### src/rtl/meas_pkg.sv
// Shared types and constants for the measurement sequencer: state encoding,
// CLEAR length, overflow bit positions and a cycle-parameter range check.
package meas_pkg;

    typedef enum logic [2:0] {
        ST_IDLE   = 3'd0,
        ST_CLEAR  = 3'd1,
        ST_GATE   = 3'd2,
        ST_SETTLE = 3'd3,
        ST_LATCH  = 3'd4,
        ST_HOLD   = 3'd5
    } meas_state_e;

    localparam int unsigned CLEAR_CYCLES = 2;

    localparam int unsigned OVF_CNT1 = 0;
    localparam int unsigned OVF_CNT2 = 1;

    // A cycle count is usable if it is at least 1 and (count-1) loads into the timer.
    function automatic bit cycles_ok(longint unsigned cycles, int unsigned width);
        return (cycles >= 64'd1) && ((width >= 64) || (cycles <= (64'd1 << width)));
    endfunction

endpackage

### src/rtl/meas_win_timer.sv
// Loadable down-counter; done_o is high while the count has reached zero.
module meas_win_timer #(
    parameter int unsigned TMR_W = 32
) (
    input  logic             clk_i,
    input  logic             rst_ni,
    input  logic             load_i,
    input  logic [TMR_W-1:0] load_val_i,
    output logic             done_o
);

    logic [TMR_W-1:0] count_q, count_d;

    always_comb begin
        count_d = count_q;
        if (load_i) begin
            count_d = load_val_i;
        end else if (count_q != '0) begin
            count_d = count_q - 1'b1;
        end
    end

    always_ff @(posedge clk_i or negedge rst_ni) begin
        if (!rst_ni) begin
            count_q <= '0;
        end else begin
            count_q <= count_d;
        end
    end

    assign done_o = (count_q == '0);

endmodule

### src/rtl/meas_seq_ctrl.sv
// Measurement sequencer: clear, gate, settle, latch and hold the dual counters.
// Optional MEAS_DIFF_EN adds the registered signed difference output res_diff_o.
module meas_seq_ctrl
    import meas_pkg::*;
#(
    parameter int unsigned CNT_W         = 34,
    parameter int unsigned TMR_W         = 32,
    parameter int unsigned GATE_CYCLES   = 100_000_000,
    parameter int unsigned SETTLE_CYCLES = 16,
    parameter int unsigned HOLD_CYCLES   = 50_000_000
) (
    input  logic             clk_100MHz_i,
    input  logic             rst_n,
    input  logic             lock_i,
    input  logic             start_i,
    input  logic             cont_i,
    input  logic             abort_i,
    input  logic [CNT_W-1:0] cnt_val_1_i,
    input  logic [CNT_W-1:0] cnt_val_2_i,
    output logic             cnt_clr_o,
    output logic             cnt_en_o,
    output logic             busy_o,
    output logic             res_valid_o,
    output logic [CNT_W-1:0] res_1_o,
    output logic [CNT_W-1:0] res_2_o,
    output logic [1:0]       ovf_o,
    output logic [2:0]       state_o
`ifdef MEAS_DIFF_EN
    ,
    output logic signed [CNT_W:0] res_diff_o
`endif
);

    if (!(cycles_ok(64'(GATE_CYCLES), TMR_W) && cycles_ok(64'(SETTLE_CYCLES), TMR_W) &&
          cycles_ok(64'(HOLD_CYCLES), TMR_W) && cycles_ok(64'(CLEAR_CYCLES), TMR_W))) begin : g_param_err
        $error("meas_seq_ctrl: cycle parameter < 1 or too large for TMR_W");
    end

    localparam logic [TMR_W-1:0] CLEAR_LD  = TMR_W'(CLEAR_CYCLES - 1);
    localparam logic [TMR_W-1:0] GATE_LD   = TMR_W'(GATE_CYCLES - 1);
    localparam logic [TMR_W-1:0] SETTLE_LD = TMR_W'(SETTLE_CYCLES - 1);
    localparam logic [TMR_W-1:0] HOLD_LD   = TMR_W'(HOLD_CYCLES - 1);

    meas_state_e      state_q, state_d;
    logic             tmr_load, tmr_done;
    logic [TMR_W-1:0] tmr_val;

    logic             cnt_clr_q, cnt_clr_d;
    logic             cnt_en_q, cnt_en_d;
    logic             busy_q, busy_d;
    logic             res_valid_q, res_valid_d;
    logic [CNT_W-1:0] res_1_q, res_1_d;
    logic [CNT_W-1:0] res_2_q, res_2_d;
    logic [1:0]       ovf_q, ovf_d;

    meas_win_timer #(
        .TMR_W (TMR_W)
    ) u_timer (
        .clk_i      (clk_100MHz_i),
        .rst_ni     (rst_n),
        .load_i     (tmr_load),
        .load_val_i (tmr_val),
        .done_o     (tmr_done)
    );

    always_ff @(posedge clk_100MHz_i or negedge rst_n) begin
        if (!rst_n) begin
            state_q <= ST_IDLE;
        end else begin
            state_q <= state_d;
        end
    end

    // The timer is loaded on every state change so it is primed on the first cycle of the new state.
    always_comb begin
        state_d = state_q;
        unique case (state_q)
            ST_IDLE:   if (!abort_i && lock_i && (start_i || cont_i)) state_d = ST_CLEAR;
            ST_CLEAR:  if (abort_i || !lock_i) state_d = ST_IDLE;
                       else if (tmr_done)      state_d = ST_GATE;
            ST_GATE:   if (abort_i || !lock_i) state_d = ST_IDLE;
                       else if (tmr_done)      state_d = ST_SETTLE;
            ST_SETTLE: if (abort_i || !lock_i) state_d = ST_IDLE;
                       else if (tmr_done)      state_d = ST_LATCH;
            ST_LATCH:  state_d = ST_HOLD;
            ST_HOLD:   if (abort_i)            state_d = ST_IDLE;
                       else if (tmr_done)      state_d = (cont_i && lock_i) ? ST_CLEAR : ST_IDLE;
            default:   state_d = ST_IDLE;
        endcase

        tmr_load = (state_d != state_q);
        unique case (state_d)
            ST_CLEAR:  tmr_val = CLEAR_LD;
            ST_GATE:   tmr_val = GATE_LD;
            ST_SETTLE: tmr_val = SETTLE_LD;
            ST_HOLD:   tmr_val = HOLD_LD;
            default:   tmr_val = '0;
        endcase
    end

    // Outputs are decoded from the next state so the registered value lines up with the state.
    always_comb begin
        cnt_clr_d   = (state_d == ST_CLEAR);
        cnt_en_d    = (state_d == ST_GATE);
        busy_d      = (state_d != ST_IDLE);
        res_valid_d = res_valid_q;
        res_1_d     = res_1_q;
        res_2_d     = res_2_q;
        ovf_d       = ovf_q;
        if (state_q == ST_LATCH) begin
            res_1_d          = cnt_val_1_i;
            res_2_d          = cnt_val_2_i;
            ovf_d[OVF_CNT1]  = &cnt_val_1_i;
            ovf_d[OVF_CNT2]  = &cnt_val_2_i;
            res_valid_d      = 1'b1;
        end
        if (state_d == ST_CLEAR) begin
            res_valid_d = 1'b0;
        end
    end

    always_ff @(posedge clk_100MHz_i or negedge rst_n) begin
        if (!rst_n) begin
            cnt_clr_q   <= 1'b0;
            cnt_en_q    <= 1'b0;
            busy_q      <= 1'b0;
            res_valid_q <= 1'b0;
            res_1_q     <= '0;
            res_2_q     <= '0;
            ovf_q       <= '0;
        end else begin
            cnt_clr_q   <= cnt_clr_d;
            cnt_en_q    <= cnt_en_d;
            busy_q      <= busy_d;
            res_valid_q <= res_valid_d;
            res_1_q     <= res_1_d;
            res_2_q     <= res_2_d;
            ovf_q       <= ovf_d;
        end
    end

`ifdef MEAS_DIFF_EN
    logic signed [CNT_W:0] res_diff_q, res_diff_d;

    always_comb begin
        res_diff_d = res_diff_q;
        if (state_q == ST_LATCH) begin
            res_diff_d = $signed({1'b0, cnt_val_1_i}) - $signed({1'b0, cnt_val_2_i});
        end
    end

    always_ff @(posedge clk_100MHz_i or negedge rst_n) begin
        if (!rst_n) begin
            res_diff_q <= '0;
        end else begin
            res_diff_q <= res_diff_d;
        end
    end

    assign res_diff_o = res_diff_q;
`else
    // Without the difference option no subtractor or extra register is built.
`endif

    assign cnt_clr_o   = cnt_clr_q;
    assign cnt_en_o    = cnt_en_q;
    assign busy_o      = busy_q;
    assign res_valid_o = res_valid_q;
    assign res_1_o     = res_1_q;
    assign res_2_o     = res_2_q;
    assign ovf_o       = ovf_q;
    assign state_o     = state_q;

endmodule

### config.mk
export PLATFORM = ihp-sg13g2
export DESIGN_NAME = meas_seq_ctrl
export DESIGN_NICKNAME = d
export VERILOG_FILES = /design/src/rtl/meas_pkg.sv /design/src/rtl/meas_win_timer.sv /design/src/rtl/meas_seq_ctrl.sv
export SDC_FILE = /design/constraint.sdc
export NUM_CORES = 1
export LEC_CHECK = 0
export ABC_AREA = 1
export BUFFER_PORTS_ARGS = -buffer_cell sg13g2_buf_4
export CORE_ASPECT_RATIO = 1.25
export CORE_MARGIN = 20
export CORE_UTILIZATION = 35
export CTS_CLUSTER_SIZE = 7
export DETAILED_ROUTE_END_ITERATION = 6
export GPL_ROUTABILITY_DRIVEN = 0
export HOLD_SLACK_MARGIN = 0.12
export SLEW_MARGIN = 15
export SYNTH_ARGS = -nofsm -noshare
export SYNTH_HDL_FRONTEND = slang
export SYNTH_SLANG_ARGS = --single-unit
### constraint.sdc
create_clock -name clk_100MHz_i -period 2.8 [get_ports clk_100MHz_i]
set_input_delay 0.28 -clock clk_100MHz_i [delete_from_list [all_inputs] [get_ports clk_100MHz_i]]
set_output_delay 0.28 -clock clk_100MHz_i [all_outputs]
set_load 0.02 [all_outputs]
Word level (Yosys, flattened, before mapping)
Index checks and enable logic that the tools add are counted.
- add/subtract/negate cells: 1
- eq/ne operators: 10
- multiplexer cells: 16
- reductions and logical operators: 15
- operator list (kind ; number):
    $pmux 27 s4 ; 1
    $reduce_and 34->1 ; 2
    $mux 32 ; 2
    $logic_not 32->1 ; 1
    $reduce_bool 32->1 ; 1
    $sub 32x1->32 const B ; 1
    $mux 3 ; 9
    $pmux 3 s6 ; 1
    $eq 3x2->1 const B ; 4
    $eq 3x3->1 const B ; 3
    $eq 3x1->1 const B ; 2
    $reduce_bool 2->1 ; 2
    $logic_and 1x1->1 ; 3
    $logic_not 3->1 ; 1
    $mux 1 ; 3
    $ne 3x3->1 ; 1
    $reduce_bool 3->1 ; 1
    $logic_not 1->1 ; 2
    $logic_or 1x1->1 ; 2
- flip-flop bits (word level): 109
- output and inout bits: 77
- word-level logic and storage cells: 51

Depth between registers and ports, before layout
- word-level depth: 8
- gate-level depth with buffers: 20
- depth with buffers taken out: 16

Hierarchy
From an unflattened synthesis, not the netlist that was laid out.
- cells, all modules: 499
- area, all modules: 9137.3 um^2
- modules (own cells, without submodules) (module ; instances ; cells an instance ; area each (um^2) ; seq. area each (um^2)):
    meas_seq_ctrl ; 1 ; 268 ; 5882.3 ; 3772.1
    meas_win_timer ; 1 ; 231 ; 3255.0 ; 1567.6

Least setup slack after synthesis
No wires, ideal clock.
- kind: reg-to-reg
- from: register u_timer.count_q[0]
- to: register u_timer.count_q[13]
- data arrival time: 2166 ps
- required time: 2676 ps
- setup slack: 509 ps
- stages on the path, launching flop included: 20
- buffers on the path: 4
- clock period less this slack: 2291 ps
- cells stage by stage: dfrbpq_1 -> nor2_2 -> nand4_1 -> nor3_2 -> nand4_1 -> nor3_2 -> nand4_1 -> buf_2 -> nor3_2 -> nand3_1 -> buf_2 -> nand2_1 -> inv_1 -> nor3_1 -> nor2_1 -> nand3_1 -> buf_2 -> nand2_1 -> buf_4 -> a21oi_1
- word-level cells in the longest chain between the ends: 7
- elaborated cells between the ends (all ways): 21
- classes of those cells: add/sub (1); eq/ne (5); mux (12); reduce/logical (3)
- ends and longest elaborated chain (item ; line ; RTL):
    start, declared ; meas_win_timer.sv:12 ; logic [TMR_W-1:0] count_q, count_d;
    start signal, assigned ; meas_win_timer.sv:27 ; count_q <= count_d;
    $logic_not 32->1 ; meas_win_timer.sv:31 ; assign done_o = (count_q == '0);
    $mux 3, on equally long branches (2 in series) ; n/a ;
    $pmux 3 s6 ; meas_seq_ctrl.sv:77 ; unique case (state_q)
    $eq 3x3->1 (tied with other cells) ; meas_seq_ctrl.sv:92 ; unique case (state_d)
    $pmux 27 s4 ; meas_seq_ctrl.sv:92 ;
    $mux 32 ; meas_win_timer.sv:16 ; if (load_i) begin
Parallel ways exist; a longest one is shown, timed or not. The select of a mux whose other input is x is not followed.
A chain may end at the register's enable or synchronous reset.

Final worst setup path
- from: register u_timer.count_q[0]
- to: register u_timer.count_q[28]
- word-level cells in the longest chain between the ends: 6
- elaborated cells between the ends (all ways): 16
- classes of those cells: add/sub (1); eq/ne (1); mux (11); reduce/logical (3)
- ends and longest elaborated chain (item):
    parallel branches: the longest is 6 deep, another holds $sub 32x1->32
Several ways; the timed one is not identified. The select of a mux whose other input is x is not followed.

==> impl_metrics.ini <==
[routing]
drtPass1Iterations = 4
wl_um = 19600
num_vias = 3961
drtIter0Drc = 223
viasPerCell = 5.83
ant_nets = 0
drcViolationCount = 0
wl_per_cell_um = 28.8

[run_status]
status = complete, but fails checks
violations = fanout limit

[cells_and_area]
fin_area_mm2 = 0.0122
n_fill_cell = 1402
diodes = 0
final_common_cell = buf_4
drive_above_1_share_pct = 27.1
area_delta_synth_final_pct = 35.7
fin_nets = 752
final_cell_mix = 154 x buf_4, 109 x dfrbpq_1, 56 x mux2_1, 54 x inv_1, 49 x buf_1

[sta]
rsz0062_at_grt = yes
drv_slew = 0
setup_viol = 0
fin_skew_ps = 10.0
tightest_slew_ps = 300
fmax_ghz = 0.384
max_slew_margin_pct = 88.1
drv_fanout = 1
finalHoldViolCount = 0
period_needed_ps = 2600
finalCritPeriodShare_pct = 92.9

[floorplanning]
fp.dieArea_mm2 = 0.0402
start_util_pct = 36.2
tap_cells = 0
ios = 151
die_h_um = 219
die_w_um = 183
rows = 46
coreArea_mm2 = 0.0249

[power_and_ir_drop]
switchingPower_mw = 1.56
power_frac_seq_pct = 50.9
leakage_nw = 889
swShare_pct = 24.6
p_clk_share_pct = 20.3
combPwrFrac_pct = 28.9
ir_drop_mv = 4.98
total_power_mw = 6.35
p_int_mw = 4.79
p_per_area_mw_per_mm2 = 520

[global_routing]
grt_max_degree = 17
grt_usage_pct = 6.73
grt-ovfl-total = 0
grt_pass1_vias = 4294
grt_antenna_before_repair = 0
grt_pass1_wl_um = 30400

[cts]
clock_latency_ps = 300
cts_max_path_buffers = 2
clockRootBuffer = buf_8
h-tree-depth = 4
cts.sinks = 109
numCtsBuffers = 17
cts_tree = built
clk_pin_slew_ps = 30

[place]
portBuffers = 150
post-dp-hpwl_um = 16300
placed_cell_area_mm2 = 0.0113

[synth]
synth_area_per_cell_um2 = 19.0
yosysTopAreaCellShare_pct = 59.4
synth_compound_area_share_pct = 5.45
synth_mux_area_share_pct = 11.3
synth_warnings = 1
seq_area_frac_synth_pct = 59.4
synthTopCellsByArea = dfrbpq_1 59%, mux2_1 11%, nand2_1 3.6%
yosys.area_share.simple_pct = 16.5
ys_ff_latch = 109
ys_types = 26
synthXorXnorAreaFrac_pct = 2.10
synth.net_count = 547
synth_comb_area_leader = simple AND/OR/NAND/NOR gates
syn-cell-area_mm2 = 0.00899
ys.flop_type = dfrbpq_1
synthesis.instances = 473
synth_top_area_cell = dfrbpq_1

[run]
maxCapViolations = 0

[worst_setup_path]
setup.worst_path.end_class = register
path_class = register to register
crit_arrival_ps = 2760
crit_fanout = 8
critPathLaunchType = register
required_ps = 2960

[hold_path]
hp-class = input pin to async pin
==> power by group through the flow <==
stage | Clock (mW) | Sequential, mW | Combinational, mW
2_1_floorplan | 0 | 3.47 | 0.633
3_3_place_gp | 0 | 3.24 | 1.80
3_5_place_dp | 0 | 3.24 | 1.83
4_1_cts | 1.31 | 3.24 | 1.83
5_1_grt | 1.37 | 3.28 | 1.97
6_report | 1.29 | 3.23 | 1.83
==> logic make-up after synthesis <==
logic type | Yosys count
muxes | 56
DFF | 109
AOI/OAI and AO/OA | 53
buffers and inverters | 74
and+or+nand+nor | 168
xor gates and xnor gates | 13
==> synthesized netlist by cell type, types with 2 or more instances <==
cell type    n
dfrbpq_1   109
mux2_1      56
inv_1       51
nand2_1     45
nand3_1     33
a21oi_1     29
nor2_1      26
nand4_1     24
o21ai_1     22
nor3_1      16
buf_1       14
nand2b_1    10
xnor2_1      9
buf_2        5
nor4_1       5
nor3_2       4
xor2_1       4
inv_2        2
nor2_2       2
==> timing repair <==
action                     4_1_cts  5_1_grt
hold endpoints to repair         0        1
setup endpoints to repair        0       26
gates resized for setup          0        4
hold buffers                     0        1
setup buffers                    0        7
==> through the flow <==
stage / std cells / hold WS (ps) / utilization, % / setup TNS (ps) / worst slack, ps
2_1_floorplan: 473 / 288 / - / 0 / 509
3_3_place_gp: 651 / 283 / 45.6 / 0 / 391
3_5_place_dp: 651 / 284 / 45.6 / 0 / 203
4_1_cts: 671 / 153 / 48.7 / 0 / 195
5_1_grt: 679 / 124 / 49.1 / -188 / -26.0
6_report: 679 / 171 / 49.1 / 0 / 198
==> critical path, stage by stage (launching register included) <==
cell and delay [ps]:
dfrbpq_1 200, nor2_2 110, nand4_1 260, nor3_2 170
nand4_1 200, nor3_2 150, nand4_1 190, nor3_2 180
nand4_1 170, nand2_1 90, nand3_1 90, buf_4 110
nand2_1 40, nand3_1 100, buf_1 150, buf_1 170
nor3_1 100
==> registers in the layout (all words and copies together) (netlist names) <==
signal	cells
res_2_o	34
res_1_o	34
ovf_o	2
cnt_clr_o	1
state_o	3
u_timer.count_q	32
res_valid_o	1
busy_o	1
cnt_en_o	1
==> cell type report <==
class	count	area (µm²)	area share, %
Inverter	53	292	2.39
Clock buffer	17	749	6.14
Clock inverter	3	16.3	0.134
Multi-Input combinational cell	290	3180	26.0
Timing Repair Buffer	207	2630	21.6
Sequential cell	109	5340	43.7
==> path summary, 6_finish.rpt <==
path                                     from             endpoint  slack, ps  depth (start not counted)
min in group clk_100MHz_i      cnt_val_2_i[6]           res_2_o[6]        170                          3
setup / recovery           u_timer.count_q[0]  u_timer.count_q[28]        200                         16
setup reg to reg           u_timer.count_q[0]  u_timer.count_q[28]        200                         16
hold reg to reg                    res_1_o[3]           res_1_o[3]        290                          2
max in group asynchronous               rst_n          res_2_o[14]       1860                          4
hold / removal                          rst_n          res_1_o[11]        170                          1
==> metal layers <==
layer / global-route usage, % / wire length, µm / up-vias
Metal5: 0 / 0 / -
Metal4: 0.0782 / 384 / 0
Metal2: 17.0 / 10700 / 1793
Metal3: 10.5 / 8550 / 68
Metal1: - / - / 2100
No activity file was read; power rests on OpenSTA's default activity.
